This run uses the ASAP7 PDK with modified .lib files. The gates' delay, capacitance and power values were changed, so the results differ from those of the original ASAP7. The other PDK files (.lef, .gds, wire RC) are unchanged.

<file path="src/rtl/mod_cu.sv">
// Control FSM for mod_dp: repeated-subtraction a mod b with quotient count and div-by-zero flag.
// Optional iteration ceiling with a partial result and err_tmo: define MOD_ITER_LIMIT_EN (uses ITER_MAX).
module mod_cu #(
  parameter int W        = 32,
  parameter int CNT_W    = 32,
  parameter int ITER_MAX = 1024
) (
  input  logic             CLK,
  input  logic             RST,
  input  logic             start,
  input  logic [W-1:0]     a_in,
  input  logic [W-1:0]     b_in,
  output logic             busy,
  output logic             done,
  output logic [W-1:0]     remainder,
  output logic [CNT_W-1:0] quotient,
  output logic             err_div0,
  output logic             err_tmo,
  output logic [W-1:0]     a_dp,
  output logic [W-1:0]     b_dp,
  output logic             s,
  output logic             we,
  input  logic             x,
  input  logic [W-1:0]     result_dp
);

  localparam logic [2:0] IDLE  = 3'd0;
  localparam logic [2:0] CHECK = 3'd1;
  localparam logic [2:0] LOAD  = 3'd2;
  localparam logic [2:0] ITER  = 3'd3;
  localparam logic [2:0] DONE  = 3'd4;

  logic [2:0]       state;
  logic             lim_hit;
  logic [CNT_W-1:0] q_inc;

`ifdef MOD_ITER_LIMIT_EN
  assign lim_hit = (state == ITER) && !x && (quotient == CNT_W'(ITER_MAX));
`else
  assign lim_hit = 1'b0;
  assign err_tmo = 1'b0;
`endif

  // Quotient saturates instead of wrapping.
  assign q_inc = (quotient == {CNT_W{1'b1}}) ? quotient : quotient + CNT_W'(1);

  assign busy = (state != IDLE);
  assign done = (state == DONE);
  assign s    = (state == ITER);
  assign we   = (state == LOAD) || ((state == ITER) && !x && !lim_hit);

  always_ff @(posedge CLK) begin
    if (RST) begin
      state     <= IDLE;
      a_dp      <= '0;
      b_dp      <= '0;
      remainder <= '0;
      quotient  <= '0;
      err_div0  <= 1'b0;
`ifdef MOD_ITER_LIMIT_EN
      err_tmo   <= 1'b0;
`endif
    end else begin
      case (state)
        IDLE: begin
          if (start) begin
            a_dp     <= a_in;
            b_dp     <= b_in;
            quotient <= '0;
            err_div0 <= 1'b0;
`ifdef MOD_ITER_LIMIT_EN
            err_tmo  <= 1'b0;
`endif
            if (b_in == '0) begin
              err_div0  <= 1'b1;
              remainder <= '0;
              state     <= DONE;
            end else begin
              state <= CHECK;
            end
          end
        end
        CHECK: begin
          if (x) begin
            remainder <= a_dp;
            quotient  <= '0;
            state     <= DONE;
          end else begin
            state <= LOAD;
          end
        end
        LOAD: begin
          quotient <= CNT_W'(1);
          state    <= ITER;
        end
        ITER: begin
          if (lim_hit) begin
`ifdef MOD_ITER_LIMIT_EN
            err_tmo <= 1'b1;
`endif
            remainder <= result_dp;
            state     <= DONE;
          end else if (!x) begin
            quotient <= q_inc;
          end else begin
            remainder <= result_dp;
            state     <= DONE;
          end
        end
        DONE:    state <= IDLE;
        default: state <= IDLE;
      endcase
    end
  end

endmodule

</file>
<file path="config.mk">
export PLATFORM = asap7
export DESIGN_NAME = mod_cu
export DESIGN_NICKNAME = d
export VERILOG_FILES = /design/src/rtl/mod_cu.sv
export SDC_FILE = /design/constraint.sdc
export NUM_CORES = 1
export LEC_CHECK = 0
export BC_NLDM_LIB_FILES = /design/modified/asap7sc7p5t_AO_RVT_FF_nldm_211120.lib /design/modified/asap7sc7p5t_INVBUF_RVT_FF_nldm_220122.lib /design/modified/asap7sc7p5t_OA_RVT_FF_nldm_211120.lib /design/modified/asap7sc7p5t_SIMPLE_RVT_FF_nldm_211120.lib /design/modified/asap7sc7p5t_SEQ_RVT_FF_nldm_220123.lib
export BUFFER_PORTS_ARGS = -buffer_cell BUFx2_ASAP7_75t_R
export CAP_MARGIN = 20
export CORE_AREA = 1.5 1.5 15.1 15.3
export CORNER = BC
export CTS_BUF_LIST = BUFx16f_ASAP7_75t_R
export DETAILED_ROUTE_END_ITERATION = 8
export DIE_AREA = 0 0 16.6 16.8
export HOLD_SLACK_MARGIN = 2.0
export PLACE_DENSITY = 0.85
export SYNTH_ARGS = -nofsm -noshare
export SYNTH_HDL_FRONTEND = slang
export SYNTH_SLANG_ARGS = --single-unit
</file>
<file path="constraint.sdc">
# times in ps, capacitances in fF
create_clock -name CLK -period 480 [get_ports CLK]
set_input_delay 0 -clock CLK [delete_from_list [all_inputs] [get_ports CLK]]
set_output_delay 0 -clock CLK [all_outputs]
set_load 10 [all_outputs]
</file>
<file path="asap7_excerpts/config.mk">
# From asap7/config.mk (excerpt)
# A value set with ?= is a default, which the design's own settings replace.
export DONT_USE_CELLS          = *x1p*_ASAP7* *xp*_ASAP7*
export DONT_USE_CELLS          += SDF* ICG*
export IO_PLACER_H             ?= M4
export IO_PLACER_V             ?= M5
export MIN_ROUTING_LAYER       ?= M2
export MIN_CLK_ROUTING_LAYER   ?= M4
export MAX_ROUTING_LAYER       ?= M7
</file>
<file path="asap7_excerpts/tech.lef">
# From asap7/lef/asap7_tech_1x_201209.lef (excerpt)
LAYER M1
  TYPE ROUTING ;
  DIRECTION VERTICAL ;
  PITCH 0.036 ;
  WIDTH 0.018 ;
END M1
LAYER M2
  TYPE ROUTING ;
  DIRECTION HORIZONTAL ;
  WIDTH 0.018 ;
  PITCH 0.045 0.036 ;
END M2
LAYER M3
  TYPE ROUTING ;
  DIRECTION VERTICAL ;
  PITCH 0.036 ;
  WIDTH 0.018 ;
END M3
LAYER M4
  TYPE ROUTING ;
  DIRECTION HORIZONTAL ;
  PITCH 0.048 ;
  WIDTH 0.024 ;
END M4
LAYER M5
  TYPE ROUTING ;
  DIRECTION VERTICAL ;
  PITCH 0.048 ;
  WIDTH 0.024 ;
END M5
LAYER M6
  TYPE ROUTING ;
  DIRECTION HORIZONTAL ;
  PITCH 0.064 ;
  WIDTH 0.032 ;
END M6
LAYER M7
  TYPE ROUTING ;
  DIRECTION VERTICAL ;
  PITCH 0.064 ;
  WIDTH 0.032 ;
  TYPE ROUTING ;
  DIRECTION VERTICAL ;
END M7
# From asap7/lef/asap7sc7p5t_28_R_1x_220121a.lef (excerpt)
SITE asap7sc7p5t
  CLASS CORE ;
  SIZE 0.054 BY 0.270 ;
END asap7sc7p5t
</file>
<file path="asap7_excerpts/setRC.tcl">
# From asap7/setRC.tcl (excerpt)
# Resistance in kohm and capacitance in fF, per um of wire. Final timing uses extracted values instead.
set_layer_rc -layer M2 -resistance 4.62311E-02 -capacitance 1.84542E-01
set_layer_rc -layer M3 -resistance 3.63251E-02 -capacitance 1.53955E-01
set_layer_rc -layer M4 -resistance 2.03083E-02 -capacitance 1.89434E-01
set_layer_rc -layer M5 -resistance 1.93005E-02 -capacitance 1.71593E-01
set_layer_rc -layer M6 -resistance 1.18619E-02 -capacitance 1.76146E-01
set_layer_rc -layer M7 -resistance 1.25311E-02 -capacitance 1.47030E-01
set_wire_rc -signal -resistance 3.23151E-02 -capacitance 1.73323E-01
set_wire_rc -clock -resistance 5.13971E-02 -capacitance 1.44549E-01
</file>
<file path="asap7_excerpts/modified/cells.lib">
/* modified .lib (not the original values) */
/* Excerpt of the modified library that the flow read. It holds, for a selection of cell families,
   the type with the most total area after synthesis (run 1). It also covers part of the worst setup
   path after synthesis (run 1). Delay tables are given for some arcs of that path, cut to the rows
   and columns near its slews and loads. Of an arc's conditions, only those that set its delay on
   the path are kept. Further tables are examples, with their first few index points only. All files
   have the units and conditions of the first. Everything else is left out. */
/* /design/modified/asap7sc7p5t_AO_RVT_FF_nldm_211120.lib (modified) */
library (asap7sc7p5t_AO_RVT_FF_nldm_211120) {
  delay_model : table_lookup;
  capacitive_load_unit (1,ff);
  leakage_power_unit : "1pW";
  time_unit : "1ps";
  voltage_unit : "1V";
  nom_voltage : 0.77;
  lu_table_template (delay_template_7x7_x1) {
    variable_1 : input_net_transition;
    variable_2 : total_output_net_capacitance;
  }
  cell (AO21x1_ASAP7_75t_R) {
    area : 0.08748;
    leakage_power () {
      value : 45.9285;
    }
    pin (Y) {
      direction : output;
      function : "(A1 * A2) + (B)";
      max_capacitance : 46.08;
      timing () {
        related_pin : "B";
        timing_sense : positive_unate;
        timing_type : combinational;
        when : "(!A1 * A2)";
        cell_rise (delay_template_7x7_x1) {
          index_1 ("10, 20");
          index_2 ("0.72, 1.44");
          values ( \
            "11.7135, 13.799", \
            "13.8138, 15.9425" \
          );
        }
      }
    }
    pin (A1) {
      direction : input;
      capacitance : 0.595208;
      rise_capacitance : 0.595208;
      fall_capacitance : 0.587133;
    }
    pin (A2) {
      direction : input;
      capacitance : 0.608806;
      rise_capacitance : 0.608806;
      fall_capacitance : 0.608641;
    }
    pin (B) {
      direction : input;
      capacitance : 0.609084;
      rise_capacitance : 0.601745;
      fall_capacitance : 0.609084;
    }
  }
}
/* /design/modified/asap7sc7p5t_INVBUF_RVT_FF_nldm_220122.lib (modified) */
library (asap7sc7p5t_INVBUF_RVT_FF_nldm_211120) {
  lu_table_template (delay_template_7x7_x1) {
    variable_1 : input_net_transition;
    variable_2 : total_output_net_capacitance;
  }
  power_lut_template (power_template_7x7_x1) {
    variable_1 : input_transition_time;
    variable_2 : total_output_net_capacitance;
  }
  cell (BUFx2_ASAP7_75t_R) {
    area : 0.0729;
    leakage_power () {
      value : 42.6195;
    }
    pin (Y) {
      direction : output;
      function : "A";
      max_capacitance : 92.16;
      internal_power () {
        related_pin : "A";
        rise_power (power_template_7x7_x1) {
          index_1 ("5, 10, 20");
          index_2 ("1.44, 2.88, 5.76");
          values ( \
            "0.22756, 0.237945, 0.248967", \
            "0.220749, 0.229791, 0.240284", \
            "0.214965, 0.221283, 0.226904" \
          );
        }
      }
    }
    pin (A) {
      direction : input;
      capacitance : 0.536649;
      rise_capacitance : 0.536649;
      fall_capacitance : 0.536337;
    }
  }
  cell (BUFx6f_ASAP7_75t_R) {
    area : 0.1458;
    pin (Y) {
      direction : output;
      function : "A";
      max_capacitance : 184.32;
      timing () {
        related_pin : "A";
        timing_sense : positive_unate;
        timing_type : combinational;
        cell_rise (delay_template_7x7_x1) {
          index_1 ("20, 40");
          index_2 ("5.76, 11.52");
          values ( \
            "27.3702, 32.0788", \
            "33.0391, 37.8658" \
          );
        }
      }
    }
    pin (A) {
      direction : input;
      capacitance : 1.23984;
      rise_capacitance : 1.23984;
      fall_capacitance : 1.23655;
    }
  }
  cell (INVx1_ASAP7_75t_R) {
    area : 0.04374;
    leakage_power () {
      value : 20.8744;
    }
    pin (Y) {
      direction : output;
      function : "!A";
      max_capacitance : 46.08;
      timing () {
        related_pin : "A";
        timing_sense : negative_unate;
        timing_type : combinational;
        cell_rise (delay_template_7x7_x1) {
          index_1 ("5, 10");
          index_2 ("0.72, 1.44");
          values ( \
            "7.56765, 10.4451", \
            "9.72121, 12.8954" \
          );
        }
      }
    }
    pin (A) {
      direction : input;
      capacitance : 0.50595;
      rise_capacitance : 0.505922;
      fall_capacitance : 0.50595;
    }
  }
}
/* /design/modified/asap7sc7p5t_OA_RVT_FF_nldm_211120.lib (modified) */
library (asap7sc7p5t_OA_RVT_FF_nldm_211120) {
  lu_table_template (delay_template_7x7_x1) {
    variable_1 : input_net_transition;
    variable_2 : total_output_net_capacitance;
  }
  power_lut_template (power_template_7x7_x1) {
    variable_1 : input_transition_time;
    variable_2 : total_output_net_capacitance;
  }
  cell (OA211x2_ASAP7_75t_R) {
    area : 0.11664;
    leakage_power () {
      value : 69.2181;
    }
    pin (Y) {
      direction : output;
      function : "(A1 * B * C) + (A2 * B * C)";
      max_capacitance : 92.16;
      internal_power () {
        related_pin : "C";
        when : "(!A1 * A2 * B)";
        rise_power (power_template_7x7_x1) {
          index_1 ("5, 10, 20");
          index_2 ("1.44, 2.88, 5.76");
          values ( \
            "0.35555, 0.364845, 0.379151", \
            "0.352253, 0.361233, 0.375663", \
            "0.348161, 0.355747, 0.360172" \
          );
        }
      }
    }
    pin (A1) {
      direction : input;
      capacitance : 0.384228;
      rise_capacitance : 0.381014;
      fall_capacitance : 0.384228;
    }
    pin (A2) {
      direction : input;
      capacitance : 0.404997;
      rise_capacitance : 0.404748;
      fall_capacitance : 0.404997;
    }
    pin (B) {
      direction : input;
      capacitance : 0.310282;
      rise_capacitance : 0.310282;
      fall_capacitance : 0.305507;
    }
    pin (C) {
      direction : input;
      capacitance : 0.317555;
      rise_capacitance : 0.317555;
      fall_capacitance : 0.311791;
    }
  }
  cell (OAI21x1_ASAP7_75t_R) {
    area : 0.11664;
    pin (Y) {
      direction : output;
      function : "(!A1 * !A2) + (!B)";
      max_capacitance : 46.08;
      timing () {
        related_pin : "A1";
        timing_sense : negative_unate;
        timing_type : combinational;
        cell_rise (delay_template_7x7_x1) {
          index_1 ("20, 40, 80");
          index_2 ("1.44, 2.88");
          values ( \
            "20.263, 26.0384", \
            "26.2338, 33.6464", \
            "34.5474, 44.2346" \
          );
        }
      }
    }
    pin (A1) {
      direction : input;
      capacitance : 0.879839;
      rise_capacitance : 0.879839;
      fall_capacitance : 0.869693;
    }
    pin (A2) {
      direction : input;
      capacitance : 0.766033;
      rise_capacitance : 0.765103;
      fall_capacitance : 0.766033;
    }
    pin (B) {
      direction : input;
      capacitance : 0.979012;
      rise_capacitance : 0.978572;
      fall_capacitance : 0.979012;
    }
  }
}
/* /design/modified/asap7sc7p5t_SIMPLE_RVT_FF_nldm_211120.lib (modified) */
library (asap7sc7p5t_SIMPLE_RVT_FF_nldm_250407) {
  lu_table_template (delay_template_7x7) {
    variable_1 : input_net_transition;
    variable_2 : total_output_net_capacitance;
  }
  cell (AND3x1_ASAP7_75t_R) {
    area : 0.08748;
    cell_leakage_power : 44.4928;
    leakage_power () {
      value : 44.4928;
    }
    pin (Y) {
      direction : output;
      function : "(A * B * C)";
      max_capacitance : 46.08;
    }
    pin (A) {
      direction : input;
      capacitance : 0.659855;
      rise_capacitance : 0.658946;
      fall_capacitance : 0.659855;
    }
    pin (B) {
      direction : input;
      capacitance : 0.618571;
      rise_capacitance : 0.618571;
      fall_capacitance : 0.607289;
    }
    pin (C) {
      direction : input;
      capacitance : 0.651871;
      rise_capacitance : 0.651871;
      fall_capacitance : 0.639813;
    }
  }
  cell (AND3x2_ASAP7_75t_R) {
    area : 0.10206;
    pin (Y) {
      direction : output;
      function : "(A * B * C)";
      max_capacitance : 92.16;
      timing () {
        related_pin : "B";
        timing_sense : positive_unate;
        timing_type : combinational;
        cell_rise (delay_template_7x7) {
          index_1 ("5, 10, 20");
          index_2 ("1.44, 2.88");
          values ( \
            "28.277, 32.3193", \
            "29.6163, 33.659", \
            "32.3778, 36.4197" \
          );
        }
      }
    }
    pin (A) {
      direction : input;
      capacitance : 0.660667;
      rise_capacitance : 0.659798;
      fall_capacitance : 0.660667;
    }
    pin (B) {
      direction : input;
      capacitance : 0.618458;
      rise_capacitance : 0.618458;
      fall_capacitance : 0.607364;
    }
    pin (C) {
      direction : input;
      capacitance : 0.651973;
      rise_capacitance : 0.651973;
      fall_capacitance : 0.640013;
    }
  }
  cell (NAND2x1_ASAP7_75t_R) {
    area : 0.08748;
    cell_leakage_power : 38.7021;
    leakage_power () {
      value : 38.7021;
    }
    pin (Y) {
      direction : output;
      function : "(!A) + (!B)";
      max_capacitance : 46.08;
      timing () {
        related_pin : "A";
        timing_sense : negative_unate;
        timing_type : combinational;
        cell_rise (delay_template_7x7) {
          index_1 ("5, 10, 20");
          index_2 ("0.72, 1.44, 2.88");
          values ( \
            "8.91818, 11.2208, 15.6967", \
            "10.8031, 13.1194, 17.6258", \
            "14.1384, 16.8945, 21.5786" \
          );
        }
      }
    }
    pin (A) {
      direction : input;
      capacitance : 0.981872;
      rise_capacitance : 0.981872;
      fall_capacitance : 0.951232;
    }
    pin (B) {
      direction : input;
      capacitance : 0.9833;
      rise_capacitance : 0.981835;
      fall_capacitance : 0.9833;
    }
  }
  cell (NOR2x1_ASAP7_75t_R) {
    area : 0.08748;
    cell_leakage_power : 20.1841;
    leakage_power () {
      value : 20.1841;
    }
    pin (Y) {
      direction : output;
      function : "(!A * !B)";
      max_capacitance : 46.08;
      timing () {
        related_pin : "A";
        timing_sense : negative_unate;
        timing_type : combinational;
        cell_rise (delay_template_7x7) {
          index_1 ("5, 10");
          index_2 ("0.72, 1.44");
          values ( \
            "8.85511, 11.3205", \
            "10.4457, 12.9898" \
          );
        }
      }
    }
    pin (A) {
      direction : input;
      capacitance : 0.936918;
      rise_capacitance : 0.905365;
      fall_capacitance : 0.936918;
    }
    pin (B) {
      direction : input;
      capacitance : 0.949603;
      rise_capacitance : 0.949603;
      fall_capacitance : 0.947918;
    }
  }
  cell (OR4x1_ASAP7_75t_R) {
    area : 0.10206;
    cell_leakage_power : 36.8767;
    leakage_power () {
      value : 36.8767;
    }
    pin (Y) {
      direction : output;
      function : "(A) + (B) + (C) + (D)";
      max_capacitance : 46.08;
    }
    pin (A) {
      direction : input;
      capacitance : 0.624084;
      rise_capacitance : 0.624084;
      fall_capacitance : 0.622611;
    }
    pin (B) {
      direction : input;
      capacitance : 0.582963;
      rise_capacitance : 0.572037;
      fall_capacitance : 0.582963;
    }
    pin (C) {
      direction : input;
      capacitance : 0.581717;
      rise_capacitance : 0.569683;
      fall_capacitance : 0.581717;
    }
    pin (D) {
      direction : input;
      capacitance : 0.598921;
      rise_capacitance : 0.585836;
      fall_capacitance : 0.598921;
    }
  }
  cell (OR4x2_ASAP7_75t_R) {
    area : 0.11664;
    pin (Y) {
      direction : output;
      function : "(A) + (B) + (C) + (D)";
      max_capacitance : 92.16;
      timing () {
        related_pin : "B";
        timing_sense : positive_unate;
        timing_type : combinational;
        cell_fall (delay_template_7x7) {
          index_1 ("5, 10, 20, 40");
          index_2 ("2.88, 5.76");
          values ( \
            "39.4493, 45.6956", \
            "40.5825, 46.8257", \
            "43.0941, 49.3355", \
            "48.3849, 54.6104" \
          );
        }
      }
    }
    pin (A) {
      direction : input;
      capacitance : 0.624105;
      rise_capacitance : 0.624105;
      fall_capacitance : 0.623015;
    }
    pin (B) {
      direction : input;
      capacitance : 0.583271;
      rise_capacitance : 0.572159;
      fall_capacitance : 0.583271;
    }
    pin (C) {
      direction : input;
      capacitance : 0.581099;
      rise_capacitance : 0.569513;
      fall_capacitance : 0.581099;
    }
    pin (D) {
      direction : input;
      capacitance : 0.598229;
      rise_capacitance : 0.585212;
      fall_capacitance : 0.598229;
    }
  }
  cell (TIELOx1_ASAP7_75t_R) {
    area : 0.04374;
    cell_leakage_power : 0.610432;
    leakage_power () {
      value : 0.610432;
    }
    pin (L) {
      direction : output;
      function : "0";
    }
  }
  cell (XNOR2x2_ASAP7_75t_R) {
    area : 0.16038;
    cell_leakage_power : 61.746;
    leakage_power () {
      value : 61.746;
    }
    pin (Y) {
      direction : output;
      function : "(A * B) + (!A * !B)";
      max_capacitance : 92.16;
      timing () {
        related_pin : "A";
        timing_sense : non_unate;
        timing_type : combinational;
        cell_rise (delay_template_7x7) {
          index_1 ("5, 10, 20");
          index_2 ("1.44, 2.88");
          values ( \
            "18.6618, 20.7024", \
            "19.7016, 21.7472", \
            "21.5216, 23.5645" \
          );
        }
      }
    }
    pin (A) {
      direction : input;
      capacitance : 0.746746;
      rise_capacitance : 0.742323;
      fall_capacitance : 0.746746;
    }
    pin (B) {
      direction : input;
      capacitance : 0.699895;
      rise_capacitance : 0.699895;
      fall_capacitance : 0.63357;
    }
  }
}
/* /design/modified/asap7sc7p5t_SEQ_RVT_FF_nldm_220123.lib (modified) */
library (asap7sc7p5t_SEQ_RVT_FF_nldm_220123) {
  lu_table_template (delay_template_7x7) {
    variable_1 : input_net_transition;
    variable_2 : total_output_net_capacitance;
  }
  power_lut_template (passive_power_template_7x1) {
    variable_1 : input_transition_time;
  }
  cell (DFFHQNx1_ASAP7_75t_R) {
    area : 0.2916;
    leakage_power () {
      value : 69.3211;
    }
    pin (QN) {
      direction : output;
      function : "IQN";
      max_capacitance : 46.08;
      timing () {
        related_pin : "CLK";
        timing_sense : non_unate;
        timing_type : rising_edge;
        cell_fall (delay_template_7x7) {
          index_1 ("5, 10");
          index_2 ("0.72, 1.44");
          values ( \
            "44.7872, 49.7467", \
            "46.9069, 51.8708" \
          );
        }
      }
    }
    pin (CLK) {
      direction : input;
      capacitance : 0.407168;
      rise_capacitance : 0.40361;
      fall_capacitance : 0.407168;
      internal_power () {
        when : "(!D * !QN)";
        fall_power (passive_power_template_7x1) {
          index_1 ("5, 10, 20");
          values ( \
            "0.897824, 0.890577, 0.884126" \
          );
        }
      }
    }
    pin (D) {
      direction : input;
      capacitance : 0.484653;
      rise_capacitance : 0.484653;
      fall_capacitance : 0.48302;
    }
    ff (IQN,IQNN) {
      clocked_on : "CLK";
      next_state : "!D";
    }
  }
}
</file>
The following results are with the modified .lib, not the original.
### Yosys cells after proc, flatten, opt, wreduce, memory -nomap -nowiden

Cells that the tools add are included.

* output and inout port bits: 134
* bits in writable memories: 0
* latch bits: 0
* word-level logic and storage cells: 46
* register bits: 132
* bits in read-only memories: 0
* bits of input ports: 100
* memories kept: 0

* divide/modulo/power cells: 0
* add/sub/neg operators: 1
* muxes and demuxes: 16
* $mul: 0
* shifts and indexed selects: 0
* eq/ne operators: 11
* bitwise logic cells: 0
* magnitude comparators: 0
* reductions and logical operators: 12

Operator list (number)
* 32-bit two-way mux: 8
* 32-bit case mux with 4 select lines: 1
* 32-bit case mux with 3 select lines: 1
* 32-bit by 1-bit adder with 32-bit output, second input constant: 1
* 32-bit == test, second input constant: 1
* 32-bit logical NOT: 1
* 3-bit two-way mux: 4
* 3-bit case mux with 4 select lines: 1
* 2-bit inequality test, second input constant: 5
* 5-bit AND reduction: 2
* 3-bit by 2-bit == test with 1-bit output, second input constant: 2
* 3-bit nonzero test: 2
* 2-bit AND reduction: 2
* 4-bit nonzero test: 1
* 3-bit by 1-bit == test with 1-bit output, second input constant: 1
* 3-bit == test, second input constant: 1
* 3-bit logical NOT: 1
* 2-bit by 1-bit inequality test with 1-bit output, second input constant: 1
* 1-bit logical AND: 1
* 1-bit logical NOT: 1
* 1-bit logical OR: 1
* 1-bit two-way mux: 1

### Longest topological paths before layout

Gate-level depths: netlist (run 1).

* depth after elaboration: 4
* gate-level depth with buffers: 9
* mapped depth without buffers: 6

### Worst setup path before layout (run 1)

Ideal clock, no wire load.

* path type: register to register
* start: register quotient[0]
* end: register quotient[22]
* cell stages (with the launch flop): 10
* required time: 459.0 ps
* period minus slack after synthesis: 356.1 ps
* path buffers: 3
* slack: 123.9 ps
* arrival time: 335.0 ps
* library setup time: 21.0 ps
* path through: DFFHQNx1 > BUFx6f > OR5x1 > OR4x2 > OR4x2 > OAI21x1 > BUFx6f > BUFx6f > AO21x1 > AND3x2

* longest elaborated chain between the ends: 4
* elaborated cells between the ends (all ways): 7
* those cells by class: add/sub (1); eq/ne (2); mux (3); reduce/logical (1)

Ends and longest elaborated chain
* start, declared: line 16 `output logic [CNT_W-1:0] quotient,`
* start signal, assigned: line 104 `quotient <= q_inc;`
* 32-bit by 1-bit adder with 32-bit output: line 45 `assign q_inc = (quotient == {CNT_W{1'b1}}) ? quotient : quotient + CNT_W'(1);`
* 32-bit two-way mux: line 45
* 32-bit two-way mux: line 103 `end else if (!x) begin`
* 32-bit case mux with 4 select lines: line 64 `case (state)`

Several ways; a longest one is shown, not always the timed one. The select of a mux whose other input is x is not followed.
A chain may end at the register's enable or synchronous reset.

### Worst setup path after layout (run 1)

* start: register state[2]
* end: output s

* longest elaborated chain between the ends: 1

Ends and longest elaborated chain
* start, declared: line 33 `logic [2:0] state;`
* start signal, assigned: line 54 `state <= IDLE;`
* start signal, assigned: line 77 `state <= DONE;`
* start signal, assigned: line 79 `state <= CHECK;`
* 3-bit by 2-bit == test with 1-bit output: line 49 `assign s = (state == ITER);`
* end, declared: line 21 `output logic s,`

No other way between the ends.

### Use of the excerpt's cells after synthesis (run 1)

Cells by type
* DFFHQNx1: number 132, area 38.491 µm²
* BUFx2: number 122, area 8.894 µm²
* OA211x2: number 70, area 8.165 µm²
* AO21x1: number 81, area 7.086 µm²
* INVx1: number 141, area 6.167 µm²
* AND3x1: number 42, area 3.674 µm²
* NAND2x1: number 37, area 3.237 µm²
* OAI21x1: number 17, area 1.983 µm²
* OR4x1: number 17, area 1.735 µm²
* BUFx6f: number 5, area 0.729 µm²
* NOR2x1: number 8, area 0.700 µm²
* OR4x2: number 4, area 0.467 µm²
* AND3x2: number 3, area 0.306 µm²
* XNOR2x2: number 1, area 0.160 µm²
* TIELOx1: number 1, area 0.044 µm²
* other types (17): number 119, area 14.259 µm²
* all cells: number 800, area 96.097 µm²

### Worst setup path after synthesis (run 1), arc by arc

Ideal clock, no wire load.

* path type: register to register
* launch clock arrival: 0.0 ps

Arcs
* DFFHQNx1: pins CLK to QN, edges rise to fall, input transition 0.0 ps, fanout 1, load capacitance 1.24 fF, cell delay 46.2 ps, output arrival 46.2 ps
* BUFx6f: pins A to Y, edges fall to fall, input transition 22.3 ps, fanout 8, load capacitance 5.20 fF, cell delay 29.5 ps, output arrival 75.7 ps
* OR5x1: pins A to Y, edges fall to fall, input transition 13.3 ps, fanout 5, load capacitance 3.27 fF, cell delay 43.0 ps, output arrival 118.7 ps
* OR4x2: pins C to Y, edges fall to fall, input transition 29.6 ps, fanout 5, load capacitance 2.73 fF, cell delay 45.6 ps, output arrival 164.3 ps
* OR4x2: pins B to Y, edges fall to fall, input transition 18.6 ps, fanout 7, load capacitance 4.69 fF, cell delay 46.7 ps, output arrival 211.0 ps
* OAI21x1: pins A1 to Y, edges fall to rise, input transition 24.9 ps, fanout 2, load capacitance 1.77 fF, cell delay 23.2 ps, output arrival 234.1 ps
* BUFx6f: pins A to Y, edges rise to rise, input transition 29.0 ps, fanout 10, load capacitance 8.57 fF, cell delay 32.2 ps, output arrival 266.4 ps
* BUFx6f: pins A to Y, edges rise to rise, input transition 20.2 ps, fanout 10, load capacitance 5.94 fF, cell delay 27.6 ps, output arrival 293.9 ps
* AO21x1: pins B to Y, edges rise to rise, input transition 15.5 ps, fanout 2, load capacitance 1.12 fF, cell delay 14.0 ps, output arrival 308.0 ps
* AND3x2: pins B to Y, edges rise to rise, input transition 10.5 ps, fanout 1, load capacitance 0.48 fF, cell delay 27.1 ps, output arrival 335.0 ps

* arrival time: 335.0 ps
* required time: 459.0 ps
* slack: 123.9 ps

The following results are with the modified .lib, not the original.
==> results of run 1 <==
[stage by stage]
stage | instance area [um^2] | hold slack (ps) | setup WS [ps]
after global placement | 107.1 | 35.06 | 72.62
after global routing | 135.1 | 3.246 | 26.27
after floorplan | 96.10 | 11.11 | 123.9
final | 135.1 | 4.637 | 42.00
after CTS | 129.4 | -42.74 | 42.79
after detailed placement | 107.1 | 35.26 | 68.90
[sequential cells by signal (all words and copies together), names as in the netlist]
register,flops
state,3
err_div0,1
quotient,32
b_dp,32
a_dp,32
remainder,32
[repair_timing]
action	4_1_cts	5_1_grt
hold buffers	210	78
setup endpoints to repair	0	0
hold endpoints to repair	117	45
[worst max path at each step]
stage	start	endpoint	slack, ps	cells after the start
floorplan	quotient[0]	quotient[22]	124	9
global placement	quotient[0]	quotient[3]	73	7
detailed placement	quotient[0]	quotient[3]	69	7
CTS	state[2]	s	43	5
global route	state[2]	s	26	5
finish	state[2]	s	42	5
[metal layers]
layer  track usage, %  vias up
M7                  0        -
M6                  0        2
M5              5.317        2
M4              4.847      195
M3              23.92      930
M2              23.39     4890
M1                  -     3523
[worst reg2reg max path, stage delays in order (launching register included)]
cell	delay, ps
DFFHQNx1	77
INVx1	22
OR3x1	61
INVx2	85
BUFx3	70
AO221x1	30
BUFx2	25
AND3x1	26
[cell usage in the layout (no fill, tap or decap), types with 4 or more instances in the layout]
cell	synthesis	layout
OA21x2	8	8
NOR2x1	8	8
INVx4	0	6
AO32x1	9	9
AO21x1	81	81
BUFx2	122	520
BUFx3	2	10
OR5x1	14	14
INVx3	0	4
OR4x2	4	4
AOI211x1	4	4
AO221x1	33	33
AND2x2	5	5
INVx1	141	139
AND3x2	3	4
DFFHQNx1	132	132
INVx2	0	4
AND3x1	42	41
OR4x1	17	17
AOI21x1	12	12
BUFx16f	0	19
OA211x2	70	70
OR3x1	14	14
OAI21x1	17	17
OR2x2	7	7
NAND2x1	37	37
[cells by family (layout without fill, tap and decap cells)]
logic type	count (synthesis)	count (layout)
other cells	1	1
simple gates	159	159
xor+xnor	1	1
compound gates	236	236
buf+inv	271	703
flops	132	132
[layout make-up]
type	count	area share, %
clock inverter	12	0.6907
sequential	132	28.49
tie	1	0.03238
multi-input combinational	396	30.71
inverter	141	4.587
tap	100	2.158
timing repair buffer	531	28.82
clock buffer	19	4.511
[power groups by stage]
stage	Combinational [mW]	Clock [mW]	Sequential, mW
floorplan	1.14	0	0.794
global placement	1.23	0	0.800
detailed placement	1.24	0	0.801
CTS	1.33	0.565	0.783
global route	1.44	0.582	0.790
finish	1.41	0.567	0.787
==> qor.yml, run 1 <==
status: "completed"
cellInternalPower_mw: 1.783
start_util_pct: 52.52
p_per_area_nw_per_um2: 20440
synth-main-ff-cell: "DFFHQNx1"
worst-path-buf-inv: 4
yosysSeqAreaShare_pct: 40.05
cpPeakStageDelay_ps: 84
ys_top_cells_by_count: "INVx1 (141), DFFHQNx1 (132), BUFx2 (122)"
port_buffers: 232
synthSimpleGateAreaFrac_pct: 15.63
clk_pin_slew_worst_paths_ps: 14
netlist-cell-type-count: 32
maxCapViolations: 0
relSlewSlack_pct: 27.23
grt_remaining_overflow: 0
ff_latch_area_um2: 38.49
cp_top_family: "buffers and inverters"
rsz0062_at_grt: "no"
r2r_cells: 7
clkPwrFrac_pct: 20.5
fill_cells: 752
gr-usage-all-layers_pct: 11.77
ys_ff_latch: 132
end_kind: "output pin"
multiInputGateArea_um2: 41.49
syn_avg_cell_area_um2: 0.1201
synth_area_um2: 96.10
peakVddDrop_mv: 6.110
yosysTopAreaCellShare_pct: 40.05
setup-tns-final_ps: 0
cts.repair.resized: 0
synth_most_common_cell: "INVx1"
post-place-cells: 1013
synth-xor-area-share_pct: 0.1669
wl_m4_um: 414
pwr-share-comb_pct: 51.0
yosys.area_share.adder_pct: 0
synth_area_leaders: "DFFHQNx1 (40%), BUFx2 (9.3%), OA211x2 (8.5%)"
syn_inst: 800
tightest_slew_ps: 232.9
postRouteAntennaNets: 0
top_layer: "M7"
total_leakage_power_nw: 42.58
synth_compound_area_share_pct: 27.37
place_congestion: 0.5616
min_from: "result_dp[5]"
maxSlewViolCount: 0
cts_max_path_buffers: 2
drc_errors: 0
cts_setup_buffers: 0
dieArea_um2: 278.9
worstPathCellList: "INVx1 -> OR3x1 -> INVx2 -> BUFx3 -> BUFx2"
fin_cells: 1332
die_width_um: 16.60
setup_viol: 0
cts_tree: "built"
fin_crit_ps: 438.0
vias: 9542
utilization_pct: 73.83
switching_power_mw: 0.9789
rows: 50
min_path_cells: 5
wl_m3_mm: 1.553
clk-insertion-delay-late_ps: 74
n_antenna_cell: 0
p_total_mw: 2.762
grt_pass1_vias: 8280
cts_buffers: 17
cp_slowest_cell: "INVx2"
area_growth_pct: 40.59
io_pins: 234
htreeDepth: 4
root_buffer: "BUFx16f"
worst_ep_arrival_time_ps: 438
layout-drive-gt1-share_pct: 54.22
fmax_mhz: 2283
regToRegSetupSlack_ps: 67
post_drt_wl_per_cell_um: 2.327
synth_top_cell_by_area: "DFFHQNx1"
cts.sinks: 132
dr.pass1.iters: 4
worst_hold_path_type: "primary input to flip-flop"
dp_hpwl_mm: 1.735
syn_nets: 900
ys_warn_count: 1
holdPathEnd: "remainder[5]"
fin_crit_sh_pct: 91.25
crit_required_ps: 480
cp_max_fo: 31
grt_pass1_wl_mm: 4.255
p_seq_share_pct: 28.5
final.setup_skew_ps: 5.588
drt_iter0_markers: 291
switching_share_pct: 35.44
via_per_inst: 7.164
hold_violations: 0
critPathLaunchType: "flip-flop"
nNetsFinal: 1320
drt-m2-wl_um: 942
core-area_um2: 183.0
die_h_um: 16.80
path_class: "flip-flop to output pin"
drt_wl_total_mm: 3.099
synth_comb_area_leader: "compound AO/OA/AOI/OAI gates"
reg2reg_to: "remainder[27]"
async_reset_ff_share_pct: 0
grt_max_degree: 77
r2r-start: "state[2]"
Power figures use the tool's default switching activity.
==> run 2, diff against run 1 <==
==> constraint.sdc (replaced) <==
# times in ps, capacitances in fF
create_clock -name CLK -period 480 [get_ports CLK]
set_input_delay 96 -clock CLK [delete_from_list [all_inputs] [get_ports CLK]]
set_output_delay 96 -clock CLK [all_outputs]
set_load 10 [all_outputs]
The following results are with the modified .lib, not the original.
==> run 2 against run 1 <==
Effect of this change: worst setup slack got worse by 12 ps; design area fell by 15%; non-clock buffer count fell by 284; global-route usage fell by 1.8 points; fmax fell by 2.7%; utilization fell by 11 points; first-iteration DRC count fell by 16%; count of clock-buffer cells in the layout did not move; clock skew fell by 0.065 ps; critical path type unchanged.
==> qor.yml, run 2 (synthesized netlist as in run 1, its figures left out) <==
post_drt_wl_per_cell_um: 2.244
layout_common_cells: "BUFx2 (232), INVx1 (140), DFFHQNx1 (132)"
gr-usage-all-layers_pct: 9.958
worst_hold_path_type: "flip-flop to flip-flop"
maxSlewViolCount: 0
critPathLaunchType: "flip-flop"
core-area_um2: 183.0
cts.repair.resized: 0
min_from: "err_div0"
layout-drive-gt1-share_pct: 40.46
r2r_cells: 7
clk_pin_slew_worst_paths_ps: 13
area_growth_pct: 20.06
fin_cells: 1049
crit_required_ps: 384
post-place-cells: 1017
final_common_cell: "BUFx2"
clk-insertion-delay-late_ps: 74
htreeDepth: 4
drt-m2-wl_um: 827
place_congestion: 0.5631
cp_max_fo: 68
setup-tns-final_ps: 0
via_per_inst: 7.383
worst_ep_arrival_time_ps: 354
p_total_mw: 2.598
setup_viol: 0
peakVddDrop_mv: 5.533
cpPeakStageDelay_ps: 76
root_buffer: "BUFx16f"
dr.pass1.iters: 5
vias: 7745
postRouteAntennaNets: 0
final.setup_skew_ps: 5.523
wl_m3_mm: 1.037
cts.sinks: 132
path_class: "flip-flop to output pin"
holdPathEnd: "err_div0"
cts_max_path_buffers: 2
cts_hold_buf: 0
grt_max_degree: 69
cp_slowest_cell: "DFFHQNx1"
hold_violations: 0
min_path_cells: 1
p_per_area_nw_per_um2: 22520
fin_crit_sh_pct: 93.79
worstPathCellList: "AND3x2 -> BUFx6f -> INVx1 -> BUFx2"
cts_buffers: 17
die_width_um: 16.60
grt_pass1_wl_mm: 3.630
dieArea_um2: 278.9
cts_setup_buffers: 0
end_kind: "output pin"
r2r-start: "quotient[0]"
n_antenna_cell: 0
fin_crit_ps: 450.2
tightest_slew_ps: 215.5
grt_remaining_overflow: 0
drc_errors: 0
relSlewSlack_pct: 32.65
io_pins: 234
regToRegSetupSlack_ps: 81
rsz0062_at_grt: "no"
fmax_mhz: 2221
wl_m4_um: 324
die_h_um: 16.80
total_leakage_power_nw: 36.28
status: "completed"
start_util_pct: 52.52
drt_wl_total_mm: 2.354
drt_iter0_markers: 245
reg2reg_to: "quotient[0]"
grt_pass1_vias: 6955
maxCapViolations: 0
nNetsFinal: 1036
port_buffers: 232
cts_tree: "built"
dp_hpwl_mm: 1.717
rows: 50
run 2: worst max path at each step:
stage	startpoint	end	slack, ps	depth (start not counted)
4_1_cts	state[2]	busy	48	4
3_5_place_dp	b_in[12]	remainder[11]	68	8
6_report	state[2]	busy	30	4
2_1_floorplan	b_in[13]	remainder[0]	112	8
5_1_grt	state[2]	busy	22	4
3_3_place_gp	b_in[13]	remainder[10]	69	8
run 2: metrics by stage:
stage	hold WS (ps)	instance area, um^2	utilization, %	setup slack [ps]
2_1_floorplan	48.53	96.10	-	111.5
3_3_place_gp	50.37	107.7	58.87	69.39
3_5_place_dp	50.60	107.7	58.87	67.86
4_1_cts	49.23	115.4	63.05	47.85
5_1_grt	48.90	115.4	63.05	22.01
6_report	51.05	115.4	63.05	29.81
run 2: routing by layer:
metal	part of all wire, %	vias to the layer above	track usage (%)
M1	-	2956	-
M2	35	3952	21.37
M3	44	674	18.29
M4	14	163	5.041
M5	7.0	0	4.317
M6	0	0	0
M7	0	-	0
run 2: final cells by class:
type,count,area [um^2]
timing repair buffer,247,18.57
clock buffer,19,6.094
inverter,141,6.197
sequential,132,38.49
tie,1,0.04374
tap,100,2.916
clock inverter,13,1.560
fill,914,67.61
multi-input combinational,396,41.49
run 2: critical path: cells and delay by family (launching register included):
family,cells,cell delay (ps)
DFF,1,76
and+or+nand+nor,1,45
buffers and inverters,3,131
run 2: power breakdown:
part,internal [mW],total (mW),switching [mW]
clock,0.389,0.574,0.185
sequential,0.738,0.784,0.0464
combinational,0.557,1.24,0.683
total,1.68,2.60,0.914
==> run 3, diff against run 2 <==
CELL_PAD_IN_SITES_DETAIL_PLACEMENT = 0   (was default)
CELL_PAD_IN_SITES_GLOBAL_PLACEMENT = 1   (was default)
CORE_AREA = 1.5 1.5 17.1 17.3   (was 1.5 1.5 15.1 15.3)
DIE_AREA = 0 0 18.6 18.8   (was 0 0 16.6 16.8)
The following results are with the modified .lib, not the original.
==> run 3 against run 2 <==
Effect of this change: count of clock-buffer cells in the layout unchanged; cell count up 1.5%; non-clock buffer count unchanged; flip-flop and latch count unchanged; via count down 1.8%; utilization down 15 points; power up 0.92%.
==> qor.yml, run 3 (synthesized netlist as in run 1, its figures left out) <==
setup_viol: 0
maxCapViolations: 0
grt_max_degree: 43
core-area_um2: 243.5
final.setup_skew_ps: 5.559
post_drt_wl_per_cell_um: 2.317
drt_iter0_markers: 255
fin_crit_sh_pct: 96.02
root_buffer: "BUFx16f"
r2r_cells: 7
p_per_area_nw_per_um2: 22370
setup-tns-final_ps: 0
total_leakage_power_nw: 36.38
maxSlewViolCount: 0
cp_max_fo: 16
cts_setup_buffers: 0
nNetsFinal: 1036
p_total_mw: 2.622
clk-insertion-delay-late_ps: 74
drt_wl_total_mm: 2.468
fin_crit_ps: 460.9
status: "completed"
postRouteAntennaNets: 0
design_area_um2: 117.2
grt_pass1_vias: 7068
regToRegSetupSlack_ps: 102
layout-drive-gt1-share_pct: 40.57
reg2reg_to: "quotient[0]"
end_kind: "output pin"
cts_hold_buf: 0
via_per_inst: 7.140
min_from: "err_div0"
peakVddDrop_mv: 7.460
crit_required_ps: 384
dieArea_um2: 349.7
r2r-start: "quotient[0]"
timing.final.ws_setup_ps: 19.11
ff_latch_area_um2: 38.49
cts_max_path_buffers: 2
tightest_slew_ps: 217.6
fill_cells: 1254
whs_ps: 50.55
clk_pin_slew_worst_paths_ps: 15
cts.sinks: 132
dr.pass1.iters: 6
dp_hpwl_mm: 1.824
rows: 58
vias: 7604
start_util_pct: 39.46
place_congestion: 0.5369
min_path_cells: 1
holdPathEnd: "err_div0"
worst_hold_path_type: "flip-flop to flip-flop"
die_width_um: 18.60
fmax_mhz: 2170
path_class: "flip-flop to output pin"
cts_tree: "built"
relSlewSlack_pct: 31.99
worst_ep_arrival_time_ps: 365
hold_violations: 0
grt_remaining_overflow: 0
port_buffers: 232
grt_pass1_wl_mm: 3.695
htreeDepth: 4
die_h_um: 18.80
worstSetupStartpoint: "state[2]"
io_pins: 234
layout_common_cells: "BUFx2 (232), INVx1 (139), DFFHQNx1 (132)"
pre_cts_ws_ps: 83.84
area_growth_pct: 21.98
drc_errors: 0
placed_cell_area_um2: 108.0
gr-usage-all-layers_pct: 8.271
critPathLaunchType: "flip-flop"
final_common_cell: "BUFx2"
cts_buffers: 17
multiInputGateArea_um2: 41.49
rsz0062_at_grt: "no"
cts.repair.resized: 0
n_antenna_cell: 0
==> run 3: through the flow <==
| step | std cells | util [%] |
|---|---|---|
| 2_1_floorplan | 800 | - |
| 3_3_place_gp | 1033 | 44.35 |
| 3_5_place_dp | 1033 | 44.35 |
| 4_1_cts | 1065 | 48.13 |
| 5_1_grt | 1065 | 48.13 |
| 6_report | 1065 | 48.13 |
==> run 3: how the worst max path moves through the flow <==
| stage | end | slack, ps | cells past startpoint |
|---|---|---|---|
| 6_report | s | 19 | 4 |
| 5_1_grt | s | 4 | 4 |
| 4_1_cts | s | 15 | 4 |
| 3_5_place_dp | remainder[12] | 84 | 8 |
| 3_3_place_gp | remainder[11] | 85 | 8 |
| 2_1_floorplan | remainder[0] | 112 | 8 |
==> run 3: per-layer routing <==
layer	track usage, %	wire length (um)	share of wire [%]	up-vias
M7	0	0	0	-
M4	4.032	316	13	171
M2	17.89	894	36	3920
M6	0	0	0	0
M1	-	-	-	2956
M5	4.118	207	8.4	4
M3	14.92	1048	42	553
==> run 3: cell type report <==
class | instances | area share, %
Tap cell | 116 | 2.886
Clock inverter | 13 | 2.662
Sequential cell | 132 | 32.84
Multi-Input combinational cell | 396 | 35.40
Clock buffer | 19 | 5.199
Timing Repair Buffer | 247 | 15.70
Tie cell | 1 | 0.03731
Inverter | 141 | 5.286
==> run 3: worst max-delay path, stage by stage (launching register included) <==
cell	delay (ps)
DFFHQNx1	76
INVx1	21
OR3x1	62
INVx2	64
BUFx2	63
==> run 3: power breakdown <==
group | internal (mW) | total (mW) | switching, mW
sequential | 0.737 | 0.783 | 0.0453
clock | 0.401 | 0.605 | 0.205
combinational | 0.550 | 1.23 | 0.684
